### config.mk
export PLATFORM = asap7
export DESIGN_NAME = fetch_ctrl
export DESIGN_NICKNAME = d
export VERILOG_FILES = /design/src/rtl/fetch_ctrl.sv
export SDC_FILE = /design/constraint.sdc
export NUM_CORES = 1
export LEC_CHECK = 0
export BUFFER_PORTS_ARGS = -buffer_cell BUFx2_ASAP7_75t_R
export CORE_ASPECT_RATIO = 1.1
export CORE_MARGIN = 2
export CORE_UTILIZATION = 40
export CORNER = WC
export DETAILED_ROUTE_END_ITERATION = 10
export PLACE_DENSITY = 0.7
export SYNTH_ARGS = -nofsm -noshare
export SYNTH_HDL_FRONTEND = slang
export SYNTH_SLANG_ARGS = --single-unit
export TNS_END_PERCENT = 5
### constraint.sdc
# times in ps, capacitances in fF
create_clock -name clk -period 1410 [get_ports clk]
set_input_delay 282 -clock clk [delete_from_list [all_inputs] [get_ports clk]]
set_output_delay 282 -clock clk [all_outputs]
set_load 1 [all_outputs]
### src/rtl/fetch_ctrl.sv
// fetch_ctrl: instruction-fetch controller sitting between the PC register
// and instruction memory. Issues in-order req/gnt/rvalid fetches, tags every
// request with its address, buffers tagged responses for decode and throws
// away buffered and in-flight work when execute redirects the stream.
// DEPTH must be a power of two and at least 2.

module fetch_ctrl #(
  parameter logic [31:0] RESET_PC = 32'h0000_0000,
  parameter int          DEPTH    = 4
) (
  input  logic        clk,
  input  logic        rst,
  input  logic [31:0] pc_cur,
  output logic [31:0] pc_next,
  input  logic        redirect,
  input  logic [31:0] redirect_pc,
  output logic        imem_req,
  output logic [31:0] imem_addr,
  input  logic        imem_gnt,
  input  logic        imem_rvalid,
  input  logic [31:0] imem_rdata,
  output logic        inst_valid,
  output logic [31:0] inst_data,
  output logic [31:0] inst_pc,
  input  logic        inst_ready
);

  // Pointer width and counter width (counters must be able to hold DEPTH).
  localparam int AW = $clog2(DEPTH);
  localparam int CW = AW + 1;

  localparam logic [AW-1:0] LP_PTR_ONE  = AW'(1);
  localparam logic [CW-1:0] LP_CNT_ONE  = CW'(1);
  localparam logic [CW-1:0] LP_CNT_ZERO = '0;
  localparam logic [CW:0]   LP_DEPTH_X  = (CW + 1)'(DEPTH);

  // Outstanding requests, responses still to be discarded, FIFO occupancy.
  logic [CW-1:0] r_outst;
  logic [CW-1:0] r_drop;
  logic [CW-1:0] r_count;

  // Tag queue: address of every request granted but not yet answered.
  logic [31:0]   r_tagMem [DEPTH];
  logic [AW-1:0] r_tagWr;
  logic [AW-1:0] r_tagRd;

  // Instruction FIFO: {pc, data} pairs waiting for decode.
  logic [31:0]   r_pcMem   [DEPTH];
  logic [31:0]   r_dataMem [DEPTH];
  logic [AW-1:0] r_fifoWr;
  logic [AW-1:0] r_fifoRd;

  logic [CW:0]   w_credit;
  logic          w_accept;
  logic          w_rvalidOk;
  logic          w_discard;
  logic          w_fifoPush;
  logic          w_fifoPop;
  logic [31:0]   w_tagHead;
  logic [31:0]   w_pcPlus4;
  logic [CW-1:0] w_outstNext;
  logic [CW-1:0] w_dropNext;
  logic [CW-1:0] w_countNext;

  // Credit covers both in-flight requests and buffered instructions, so a
  // granted request always has a FIFO slot waiting for its response.
  assign w_credit   = {1'b0, r_outst} + {1'b0, r_count};
  assign imem_req   = !rst && !redirect && (w_credit < LP_DEPTH_X);
  assign imem_addr  = pc_cur & 32'hFFFF_FFFC;
  assign w_accept   = imem_req && imem_gnt;

  // A response with nothing outstanding is a protocol error and is ignored.
  assign w_rvalidOk = imem_rvalid && (r_outst != LP_CNT_ZERO);
  assign w_discard  = (r_drop != LP_CNT_ZERO) || redirect;
  assign w_fifoPush = w_rvalidOk && !w_discard;
  assign w_fifoPop  = inst_valid && inst_ready && !redirect;
  assign w_tagHead  = r_tagMem[r_tagRd];
  assign w_pcPlus4  = pc_cur + 32'd4;

  assign inst_valid = (r_count != LP_CNT_ZERO);
  assign inst_data  = r_dataMem[r_fifoRd];
  assign inst_pc    = r_pcMem[r_fifoRd];

  // Next-PC select; holding pc_cur keeps the request address stable until grant.
  always_comb begin
    pc_next = pc_cur;
    if (rst) begin
      pc_next = RESET_PC;
    end else if (redirect) begin
      pc_next = redirect_pc & 32'hFFFF_FFFC;
    end else if (w_accept) begin
      pc_next = w_pcPlus4;
    end
  end

  // Next values for the outstanding, drop and occupancy counters.
  always_comb begin
    w_outstNext = r_outst;
    if (w_accept && !w_rvalidOk) begin
      w_outstNext = r_outst + LP_CNT_ONE;
    end else if (!w_accept && w_rvalidOk) begin
      w_outstNext = r_outst - LP_CNT_ONE;
    end

    w_dropNext = r_drop;
    if (redirect) begin
      w_dropNext = w_rvalidOk ? (r_outst - LP_CNT_ONE) : r_outst;
    end else if (w_rvalidOk && (r_drop != LP_CNT_ZERO)) begin
      w_dropNext = r_drop - LP_CNT_ONE;
    end

    w_countNext = r_count;
    if (redirect) begin
      w_countNext = LP_CNT_ZERO;
    end else if (w_fifoPush && !w_fifoPop) begin
      w_countNext = r_count + LP_CNT_ONE;
    end else if (!w_fifoPush && w_fifoPop) begin
      w_countNext = r_count - LP_CNT_ONE;
    end
  end

  // Register the counters.
  always_ff @(posedge clk) begin
    if (rst) begin
      r_outst <= LP_CNT_ZERO;
      r_drop  <= LP_CNT_ZERO;
      r_count <= LP_CNT_ZERO;
    end else begin
      r_outst <= w_outstNext;
      r_drop  <= w_dropNext;
      r_count <= w_countNext;
    end
  end

  // Tag queue: push the address on grant, pop on every accepted response.
  always_ff @(posedge clk) begin
    if (rst) begin
      r_tagWr <= '0;
      r_tagRd <= '0;
      for (int i = 0; i < DEPTH; i++) begin
        r_tagMem[i] <= 32'h0;
      end
    end else begin
      if (w_accept) begin
        r_tagMem[r_tagWr] <= imem_addr;
        r_tagWr           <= r_tagWr + LP_PTR_ONE;
      end
      if (w_rvalidOk) begin
        r_tagRd <= r_tagRd + LP_PTR_ONE;
      end
    end
  end

  // Instruction FIFO pointers; a redirect empties the FIFO outright.
  always_ff @(posedge clk) begin
    if (rst || redirect) begin
      r_fifoWr <= '0;
      r_fifoRd <= '0;
    end else begin
      if (w_fifoPush) begin
        r_fifoWr <= r_fifoWr + LP_PTR_ONE;
      end
      if (w_fifoPop) begin
        r_fifoRd <= r_fifoRd + LP_PTR_ONE;
      end
    end
  end

  // Instruction FIFO storage; cleared on reset so the head reads as zero.
  always_ff @(posedge clk) begin
    if (rst) begin
      for (int i = 0; i < DEPTH; i++) begin
        r_pcMem[i]   <= 32'h0;
        r_dataMem[i] <= 32'h0;
      end
    end else if (w_fifoPush) begin
      r_pcMem[r_fifoWr]   <= w_tagHead;
      r_dataMem[r_fifoWr] <= imem_rdata;
    end
  end

endmodule

==> results of run 1 <==
==> routing by layer <==
| metal | routed length (um) | track usage (%) | share of wire (%) | vias up |
|---|---|---|---|---|
| M1 | - | - | - | 7720 |
| M2 | 2420 | 17.5 | 39 | 10900 |
| M3 | 2950 | 15.1 | 47 | 1029 |
| M4 | 716 | 3.01 | 12 | 109 |
| M5 | 135 | 1.21 | 2.2 | 0 |
| M6 | 0 | 0 | 0 | 0 |
| M7 | 0 | 0 | 0 | - |
==> worst max-delay path: cells and delay by family <==
kind	cells	cell delay [ps]
simple gates	3	351
buf+inv	2	81
xor+xnor	1	46
compound gates	1	37
==> cells by family after synthesis <==
logic type	Yosys count
fa+ha+maj	1
other cells	1
flops	389
compound gates	968
simple gates	368
buf+inv	457
xor+xnor	35
==> power by group through the flow <==
stage | clock network, uW | logic, uW | registers (uW)
2_1_floorplan | 0 | 66.2 | 286
3_3_place_gp | 0 | 83.5 | 289
3_5_place_dp | 0 | 84.3 | 289
4_1_cts | 203 | 84.5 | 280
5_1_grt | 211 | 88.8 | 280
6_report | 201 | 83.9 | 280
==> flip-flops by register name, summed over array words and instances (netlist names), named ones only <==
register and flops:
r_tagWr 2, r_drop 3, r_tagMem 120, r_fifoWr 2, r_fifoRd 2, r_pcMem 120
r_dataMem 128, r_outst 3, r_count 3, r_tagRd 2
==> area by class of cell <==
cell class / count / area, um^2 / area share (%)
timing repair buffer: 263 / 19.9 / 6.51
tie: 4 / 0.175 / 0.0573
sequential: 389 / 114 / 37.2
multi-input combinational: 1372 / 145 / 47.6
tap: 258 / 7.52 / 2.46
inverter: 204 / 8.97 / 2.94
clock buffer: 36 / 9.33 / 3.05
clock inverter: 5 / 0.685 / 0.224
==> synth_stat cells <==
cell | n | area share (%)
DFFHQNx1 | 389 | 39
OA21x2 | 295 | 10
AO21x1 | 261 | 7.9
BUFx2 | 205 | 5.2
INVx1 | 204 | 3.1
OAI21x1 | 188 | 7.6
NAND2x1 | 104 | 3.2
OA211x2 | 100 | 4.1
NOR2x1 | 96 | 2.9
AO32x1 | 60 | 2.4
NOR3x1 | 60 | 3.3
AO22x1 | 55 | 2.5
AND3x1 | 40 | 1.2
BUFx3 | 36 | 1.1
XOR2x2 | 27 | 1.5
AND2x2 | 19 | 0.58
AND4x1 | 17 | 0.60
BUFx6f | 12 | 0.61
OR3x1 | 11 | 0.33
AND5x1 | 9 | 0.36
XNOR2x2 | 8 | 0.45
AOI21x1 | 6 | 0.24
OR4x1 | 4 | 0.14
OR2x2 | 3 | 0.091
AOI211x1 | 2 | 0.12
NAND3x1 | 2 | 0.11
OR5x1 | 2 | 0.081
AND5x2 | 1 | 0.10
AO211x2 | 1 | 0.081
FAx1 | 1 | 0.071
TIELOx1 | 1 | 0.015
==> worst paths after layout <==
path	slack (ps)	startpoint	endpoint
setup / recovery	309	rst	pc_next[31]
hold / removal	96	r_tagRd[0]	flip-flop
setup reg to reg	487	r_outst[1]	r_tagMem[2][24]
hold reg to reg	96	r_tagRd[0]	flip-flop
==> stage by stage <==
stage / power (uW) / setup WS (ps) / instance area [um^2] / util (%)
after detailed placement: 373 / 284 / 295 / 41.7
after CTS: 568 / 308 / 305 / 43.1
after floorplan: 353 / 485 / 288 / -
final: 564 / 309 / 305 / 43.1
after global placement: 372 / 295 / 295 / 41.7
after global routing: 579 / 288 / 305 / 43.1
==> flow_summary_export.csv, run 1 <==
group,metric,value,unit
setup_path,critical_path.slowest_cell,"AND5x2",
global_route,first_global_vias,17800,
floorplan,die_y,32.1,um
sta,grt_setup_unrepaired,"false",
run_status,status,"complete, no violations",
clocking,cts_repair_resize_count,0,
sta,slew_viol_final,0,
clocking,numCtsBuffers,23,
cells_and_area,area.growth.synth_to_final,6.20,%
clocking,cts.path.max_buffers,3,
synth,syn_avg_cell_area,0.130,um^2
synth,seq_area_frac_synth,39.4,%
routing,drt-vias-per-instance,7.79,
global_route,largest_net_degree_at_the_start_of_global_routing,89,
synth,yosys_register_bits,389,
run,max_cap_violations,0,
clocking,clk_transition_reported_paths,25,ps
cells_and_area,final-instance-count-excl-fill,2531,
power_and_ir_drop,clock_network_power_share,35.6,%
sta,fin_worst_hold_slack,96.0,ps
floorplan,row_count,103,
routing,wl_per_cell,2.46,um
floorplan,die_area,950,um^2
routing,antenna_left,0,
place,port_buffers,225,
setup_path,critical-path-max-stage-delay,159,ps
power_and_ir_drop,p_switching,139,uW
setup_path,timing.critical_path.fanout_max,37,
sta,maxSlewHeadroom,8.76,%
power_and_ir_drop,cellLeakagePower,4.34,uW
clocking,worstSkewPairLatency,138,ps
cells_and_area,mostFrequentLayoutCell,"DFFHQNx1",
floorplan,top_level_ports,232,
min_path,worstHoldPathCells,2,
clocking,tritoncts,"built",
cells_and_area,layout_cell_share_with_drive_strength_beyond_1,33.6,%
global_route,aggregate_global_route_resource_usage,7.57,%
clocking,postCtsSetupBuffers,0,
setup_path,critical_path_arrival,819,ps
sta,final_min_period_over_clock_period,78.1,%
power_and_ir_drop,p_int,421,uW
sta,min_period,1101,ps
routing,via_count,19700,
synth,largest_family_of_logic_cells_by_synthesized_area,"compound AO/OA/AOI/OAI gates",
synth,post_synth_fa_ha_maj_area_fraction,0.0710,%
global_route,globalRouteOverflowTotal,0,
setup_path,required,1128,ps
cells_and_area,finish.net_count,2360,
cells_and_area,antenna-diode-count,0,
routing,drt_pre_antenna_iters,4,
floorplan,core_area,709,um^2
power_and_ir_drop,comb_power_share,14.9,%
power_and_ir_drop,sw_frac_of_total,24.7,%
sta,skew,17.2,ps
cells_and_area,most_used_cells_in_the_layout_excluding_fill_and_tap_cells,"DFFHQNx1, OA21x2, AO21x1, BUFx2, INVx1",
place,dp_hpwl,4120,um
sta,final.setup.tns,0,ps
synth,synth_simple_gate_area_share,13.1,%
cells_and_area,nFillCells,3300,
synth,yosysUniqueCellTypes,31,
routing,route.detailed.drc,0,
sta,tightest_slew,292,ps
setup_path,rr_worst_depth,7,
clocking,cts_root_buf,"BUFx8",
floorplan,initial_core_util,40.6,%
clocking,count_of_hold_fix_buffers_inserted_at_cts,0,
synth,syn-instance-count,2219,
synth,synth-xor-area-share,1.95,%
synth,synth_area,288,um^2
power_and_ir_drop,vdd_ir_drop_max,0.000887,V
setup_path,setup.worst_path.start_class,"input port",
sta,setup_viol,0,
min_path,worstHoldPathType,"reg2reg",
sta,hold_viol_final,0,
routing,detail_route.iter0.violations,496,
setup_path,critical_path_class,"in2out",
synth,synthesis_warnings,1,
floorplan,die_w,29.6,um
clocking,numClockSinks,389,
place,gp_congestion,0.544,
setup_path,cell_breakdown_of_the_critical_path,"BUFx8, NOR2x1, AND5x2, AND5x1, XOR2x2, OA21x2, BUFx2",
global_route,grt_first_pass_wirelength,9570,um
place,dpl.cell_count,2490,
routing,wirelength,6230,um
clocking,ctsHtreeMaxLevel,1,
setup_path,worstSetupEndpointType,"primary output",
power_and_ir_drop,cellPowerDensity,1850,nW/um^2
sta,max_freq,908,MHz
power_and_ir_drop,share_seq_of_total_power,49.6,%
synth,synth-compound-area-share,35.5,%
Power figures use the tool's default switching activity.
==> run 2, diff against run 1 <==
--- a/config.mk
+++ b/config.mk
@@ -11,7 +11,7 @@
 export CORE_UTILIZATION = 40
 export CORNER = WC
 export DETAILED_ROUTE_END_ITERATION = 10
-export PLACE_DENSITY = 0.7
+export PLACE_DENSITY = 0.72
 export SYNTH_ARGS = -nofsm -noshare
 export SYNTH_HDL_FRONTEND = slang
 export SYNTH_SLANG_ARGS = --single-unit
==> constraint.sdc (replaced) <==
# times in ps, capacitances in fF
create_clock -name clk -period 970 [get_ports clk]
set_input_delay 194 -clock clk [delete_from_list [all_inputs] [get_ports clk]]
set_output_delay 194 -clock clk [all_outputs]
set_load 1 [all_outputs]
==> flow_summary_export.csv, run 2 (synthesis results as in run 1) <==
group,metric,value,unit
run_status,status,"complete, no violations",
clocking,ctsHtreeMaxLevel,1,
power_and_ir_drop,clock_network_power_share,36.1,%
floorplan,row_count,103,
sta,skew,16.1,ps
clocking,cts_root_buf,"BUFx8",
power_and_ir_drop,p_int,615,uW
sta,final.setup.tns,0,ps
routing,drt-vias-per-instance,7.81,
routing,wl_per_cell,2.43,um
setup_path,required,776,ps
cells_and_area,nFillCells,3247,
clocking,clk_transition_reported_paths,26,ps
sta,tightest_slew,301,ps
power_and_ir_drop,comb_power_share,14.6,%
min_path,worstHoldPathCells,2,
cells_and_area,area.growth.synth_to_final,6.58,%
cells_and_area,reg_top3,"r_dataMem: 128 flops, r_pcMem: 120 flops, r_tagMem: 120 flops",
clocking,tritoncts,"built",
clocking,cts_repair_resize_count,0,
setup_path,critical_path_class,"reg2out",
cells_and_area,antenna-diode-count,0,
setup_path,timing.critical_path.fanout_max,27,
clocking,cts.path.max_buffers,3,
sta,fin_worst_hold_slack,93.2,ps
sta,max_freq,1080,MHz
routing,antenna_left,0,
cells_and_area,layout_cell_share_with_drive_strength_beyond_1,33.6,%
cells_and_area,most_used_cells_in_the_layout_excluding_fill_and_tap_cells,"DFFHQNx1, OA21x2, AO21x1, BUFx2, INVx1",
setup_path,worstSetupEndpointType,"primary output",
setup_path,critical_path_arrival,733,ps
min_path,worstHoldPathType,"in2reg",
power_and_ir_drop,cellPowerDensity,2690,nW/um^2
routing,drt_pre_antenna_iters,4,
sta,min_period,927,ps
setup_path,rr_worst_depth,7,
routing,via_count,19800,
power_and_ir_drop,vdd_ir_drop_max,0.00155,V
clocking,postCtsSetupBuffers,0,
power_and_ir_drop,p_switching,205,uW
clocking,count_of_hold_fix_buffers_inserted_at_cts,0,
floorplan,core_area,709,um^2
place,port_buffers,225,
sta,maxSlewHeadroom,5.79,%
sta,final_min_period_over_clock_period,95.5,%
routing,wirelength,6150,um
global_route,grt_first_pass_wirelength,9470,um
global_route,largest_net_degree_at_the_start_of_global_routing,96,
floorplan,die_y,32.1,um
power_and_ir_drop,share_seq_of_total_power,49.3,%
routing,route.detailed.drc,0,
sta,slew_viol_final,0,
global_route,first_global_vias,18000,
cells_and_area,largest_reg_flops,128,
place,dp_hpwl,4030,um
global_route,globalRouteOverflowTotal,0,
cells_and_area,mostFrequentLayoutCell,"DFFHQNx1",
power_and_ir_drop,cellLeakagePower,4.37,uW
cells_and_area,finish.net_count,2361,
sta,setup_viol,0,
clocking,numClockSinks,389,
floorplan,top_level_ports,232,
sta,hold_viol_final,0,
place,gp_congestion,0.545,
floorplan,die_w,29.6,um
clocking,worstSkewPairLatency,137,ps
floorplan,die_area,950,um^2
run,max_cap_violations,0,
setup_path,setup.worst_path.start_class,"flip-flop",
clocking,numCtsBuffers,23,
sta,grt_setup_unrepaired,"false",
cells_and_area,registers.top_by_ff_count,"r_dataMem",
floorplan,initial_core_util,40.6,%
global_route,aggregate_global_route_resource_usage,7.48,%
routing,detail_route.iter0.violations,507,
power_and_ir_drop,sw_frac_of_total,24.9,%
## run 2: cell count changes in the layout (fill, tap and decap cells not counted), sizes merged
cell and change:
CKINVDC +1, INV +1
## run 2: layer usage
metal	track usage [%]	vias to the layer above	routed length (um)
M7	0	-	0
M1	-	7724	-
M4	2.54	112	715
M6	0	0	0
M2	17.6	10800	2380
M5	1.05	0	111
M3	15.2	1125	2950
## run 2: layout make-up
type,instances,area [um^2],share of cell area [%]
multi-input combinational,1372,145,47.4
sequential,389,114,37.0
timing repair buffer,264,20.5,6.67
clock buffer,35,9.35,3.05
inverter,204,8.98,2.93
tap,258,7.52,2.45
clock inverter,7,1.18,0.385
tie,4,0.175,0.0571
## run 2: final timing paths
path,start,endpoint,slack (ps)
max,r_outst[1],pc_next[8],43
min,imem_rdata[7],r_dataMem[3][7],93
min reg2reg,r_pcMem[3][2],r_pcMem[3][2],97
max reg2reg,r_outst[1],r_tagMem[1][25],247
## run 2: per-stage QoR
| stage | instance area [um^2] | cells | power [uW] | worst slack (ps) | utilization [%] |
|---|---|---|---|---|---|
| final | 307 | 2533 | 824 | 43.2 | 43.3 |
| after global routing | 307 | 2533 | 846 | 23.5 | 43.3 |
| after CTS | 307 | 2533 | 828 | 44.6 | 43.3 |
| after detailed placement | 296 | 2491 | 540 | 128 | 41.8 |
| after global placement | 296 | 2491 | 539 | 130 | 41.8 |
| after floorplan | 288 | 2222 | 511 | 221 | - |
## run 2: power by group through the flow
stage	clock network, uW	logic, uW	registers, uW
floorplan	0	94.8	416
global placement	0	119	419
detailed placement	0	121	420
CTS	300	121	407
global route	312	127	407
finish	297	120	407
## run 2: critical path: stages, from the launching register on
cell and delay, ps:
DFFHQNx1 149, AO211x2 74, AND5x2 123, BUFx6f 70, AND4x1 53, XOR2x2 44
OA21x2 37, BUFx2 32
==> run 3, diff against run 2 <==
--- a/config.mk
+++ b/config.mk
@@ -6,12 +6,14 @@
 export NUM_CORES = 1
 export LEC_CHECK = 0
 export BUFFER_PORTS_ARGS = -buffer_cell BUFx2_ASAP7_75t_R
+export CELL_PAD_IN_SITES_DETAIL_PLACEMENT = 1
+export CELL_PAD_IN_SITES_GLOBAL_PLACEMENT = 1
 export CORE_ASPECT_RATIO = 1.1
 export CORE_MARGIN = 2
 export CORE_UTILIZATION = 40
 export CORNER = WC
 export DETAILED_ROUTE_END_ITERATION = 10
-export PLACE_DENSITY = 0.72
+export PLACE_DENSITY = 0.81
 export SYNTH_ARGS = -nofsm -noshare
 export SYNTH_HDL_FRONTEND = slang
 export SYNTH_SLANG_ARGS = --single-unit
==> constraint.sdc (replaced) <==
# times in ps, capacitances in fF
create_clock -name clk -period 1120 [get_ports clk]
set_input_delay 224 -clock clk [delete_from_list [all_inputs] [get_ports clk]]
set_output_delay 224 -clock clk [all_outputs]
set_load 1 [all_outputs]
==> flow_summary_export.csv, run 3 (synthesis results as in run 1) <==
group,metric,value,unit
setup_path,critical_path.n_buffers_inverters,3,
sta,hold_viol_final,0,
power_and_ir_drop,vdd_ir_drop_max,0.00119,V
cells_and_area,area.growth.synth_to_final,6.43,%
min_path,worstHoldPathType,"reg2reg",
setup_path,critical_path_class,"reg2out",
global_route,first_global_vias,18900,
routing,m4WireLength,656,um
floorplan,die_y,32.1,um
global_route,aggregate_global_route_resource_usage,7.97,%
routing,antenna_left,0,
clocking,worstSkewPairLatency,133,ps
sta,finalWorstSetupSlack,154,ps
setup_path,cp_top_family,"buffers and inverters",
routing,wl_per_cell,2.58,um
cells_and_area,mostFrequentLayoutCell,"DFFHQNx1",
place,pre_cts_slack,193,ps
global_route,globalRouteOverflowTotal,0,
floorplan,die_w,29.6,um
clocking,count_of_hold_fix_buffers_inserted_at_cts,0,
cells_and_area,largest_reg_flops,128,
setup_path,critical_path.slowest_cell,"DFFHQNx3",
setup_path,timing.critical_path.fanout_max,40,
setup_path,critical_path_arrival,742,ps
routing,detail_route.iter0.violations,452,
sta,maxSlewHeadroom,4.73,%
setup_path,setup.worst_path.start_class,"flip-flop",
clocking,ctsHtreeMaxLevel,1,
clocking,cts.path.max_buffers,3,
routing,wirelength,6550,um
cells_and_area,antenna-diode-count,0,
cells_and_area,registers.top_by_ff_count,"r_dataMem",
routing,drt-vias-per-instance,7.83,
floorplan,top_level_ports,232,
setup_path,critical-path-max-stage-delay,184,ps
setup_path,required,896,ps
place,gp_congestion,0.547,
routing,drt_pre_antenna_iters,4,
sta,tightest_slew,305,ps
routing,m3_wirelength,3200,um
sta,setup_viol,0,
clocking,clk_transition_reported_paths,25,ps
sta,final.setup.tns,0,ps
run,max_cap_violations,0,
routing,detail_route.wirelength.m2,2600,um
power_and_ir_drop,cellLeakagePower,4.35,uW
power_and_ir_drop,cellPowerDensity,2310,nW/um^2
routing,route.detailed.drc,0,
cells_and_area,reg_top3,"r_dataMem: 128 flops, r_pcMem: 120 flops, r_tagMem: 120 flops",
global_route,grt_first_pass_wirelength,10100,um
sta,max_freq,1040,MHz
cells_and_area,final_design_area_no_fill,306,um^2
floorplan,row_count,103,
cells_and_area,most_used_cells_in_the_layout_excluding_fill_and_tap_cells,"DFFHQNx1, OA21x2, AO21x1, BUFx2, INVx1",
place,port_buffers,225,
setup_path,worstSetupEndpointType,"primary output",
cells_and_area,finish.net_count,2365,
floorplan,die_area,950,um^2
sta,skew,14.0,ps
clocking,tritoncts,"built",
floorplan,core_area,709,um^2
place,detailed_place.area,296,um^2
clocking,cts_repair_resize_count,0,
sta,grt_setup_unrepaired,"false",
routing,via_count,19800,
sta,slew_viol_final,0,
setup_path,cp_common_cell,"BUFx2",
clocking,cts_root_buf,"BUFx8",
floorplan,initial_core_util,40.6,%
cells_and_area,layout_cell_share_with_drive_strength_beyond_1,33.7,%
clocking,numCtsBuffers,23,
clocking,postCtsSetupBuffers,0,
sta,final_min_period_over_clock_period,86.2,%
place,dp_hpwl,4470,um
setup_path,cell_breakdown_of_the_critical_path,"INVx2, BUFx2, OA211x2, AO21x1, BUFx2",
global_route,largest_net_degree_at_the_start_of_global_routing,92,
clocking,numClockSinks,389,
sta,min_period,966,ps
run_status,status,"complete, no violations",
-- run 3: changes by cell type in the layout (fill, tap and decap cells not counted), moves of 2 or more --
cell	change
BUFx3	+2
BUFx6f	-6
INVx3	-2
BUFx2	+8
-- run 3: where the power goes --
group	switching (uW)	leakage, uW	internal [uW]
clock	113	0.205	137
sequential	8.80	0.989	342
combinational	53.7	3.16	48.6
-- run 3: path summary, 6_finish.rpt --
| path | start | endpoint | slack (ps) | cells past startpoint |
|---|---|---|---|---|
| setup / recovery | flip-flop | inst_data[3] | 154 | 5 |
| hold / removal | r_pcMem[3][5] | r_pcMem[3][5] | 97 | 2 |
| setup reg to reg | r_outst[1] | r_tagMem[2][14] | 272 | 7 |
| hold reg to reg | r_pcMem[3][5] | r_pcMem[3][5] | 97 | 2 |
-- run 3: metrics by stage --
step           power, uW  utilization, %  hold WS [ps]  std cells
2_1_floorplan        443               -          94.6       2222
3_3_place_gp         467            41.8          96.4       2495
3_5_place_dp         469            41.8          96.9       2495
4_1_cts              711            43.2          97.7       2536
5_1_grt              726            43.2           101       2536
6_report             708            43.2          97.4       2536
-- run 3: layout make-up --
type | instances | area [um^2]
flip-flops and latches | 389 | 114
clock buffers | 37 | 9.30
well taps | 258 | 7.52
multi-input cells | 1372 | 145
repair buffers | 268 | 20.4
inverters | 204 | 8.97
tie cells | 4 | 0.175
fillers | 4259 | 403
clock inverters | 4 | 0.860
-- run 3: layer usage --
metal  vias up  track usage, %  part of all wire [%]
M1        7730               -                     -
M2       11100            18.4                    40
M3         901            16.5                    49
M4          96            2.75                    10
M5           0           0.925                   1.6
M6           0               0                     0
M7           -               0                     0
-- run 3: tightest hold or removal path: stages (launching register included) --
cell and delay, ps:
DFFHQNx1 72, INVx1 15, AO21x1 31
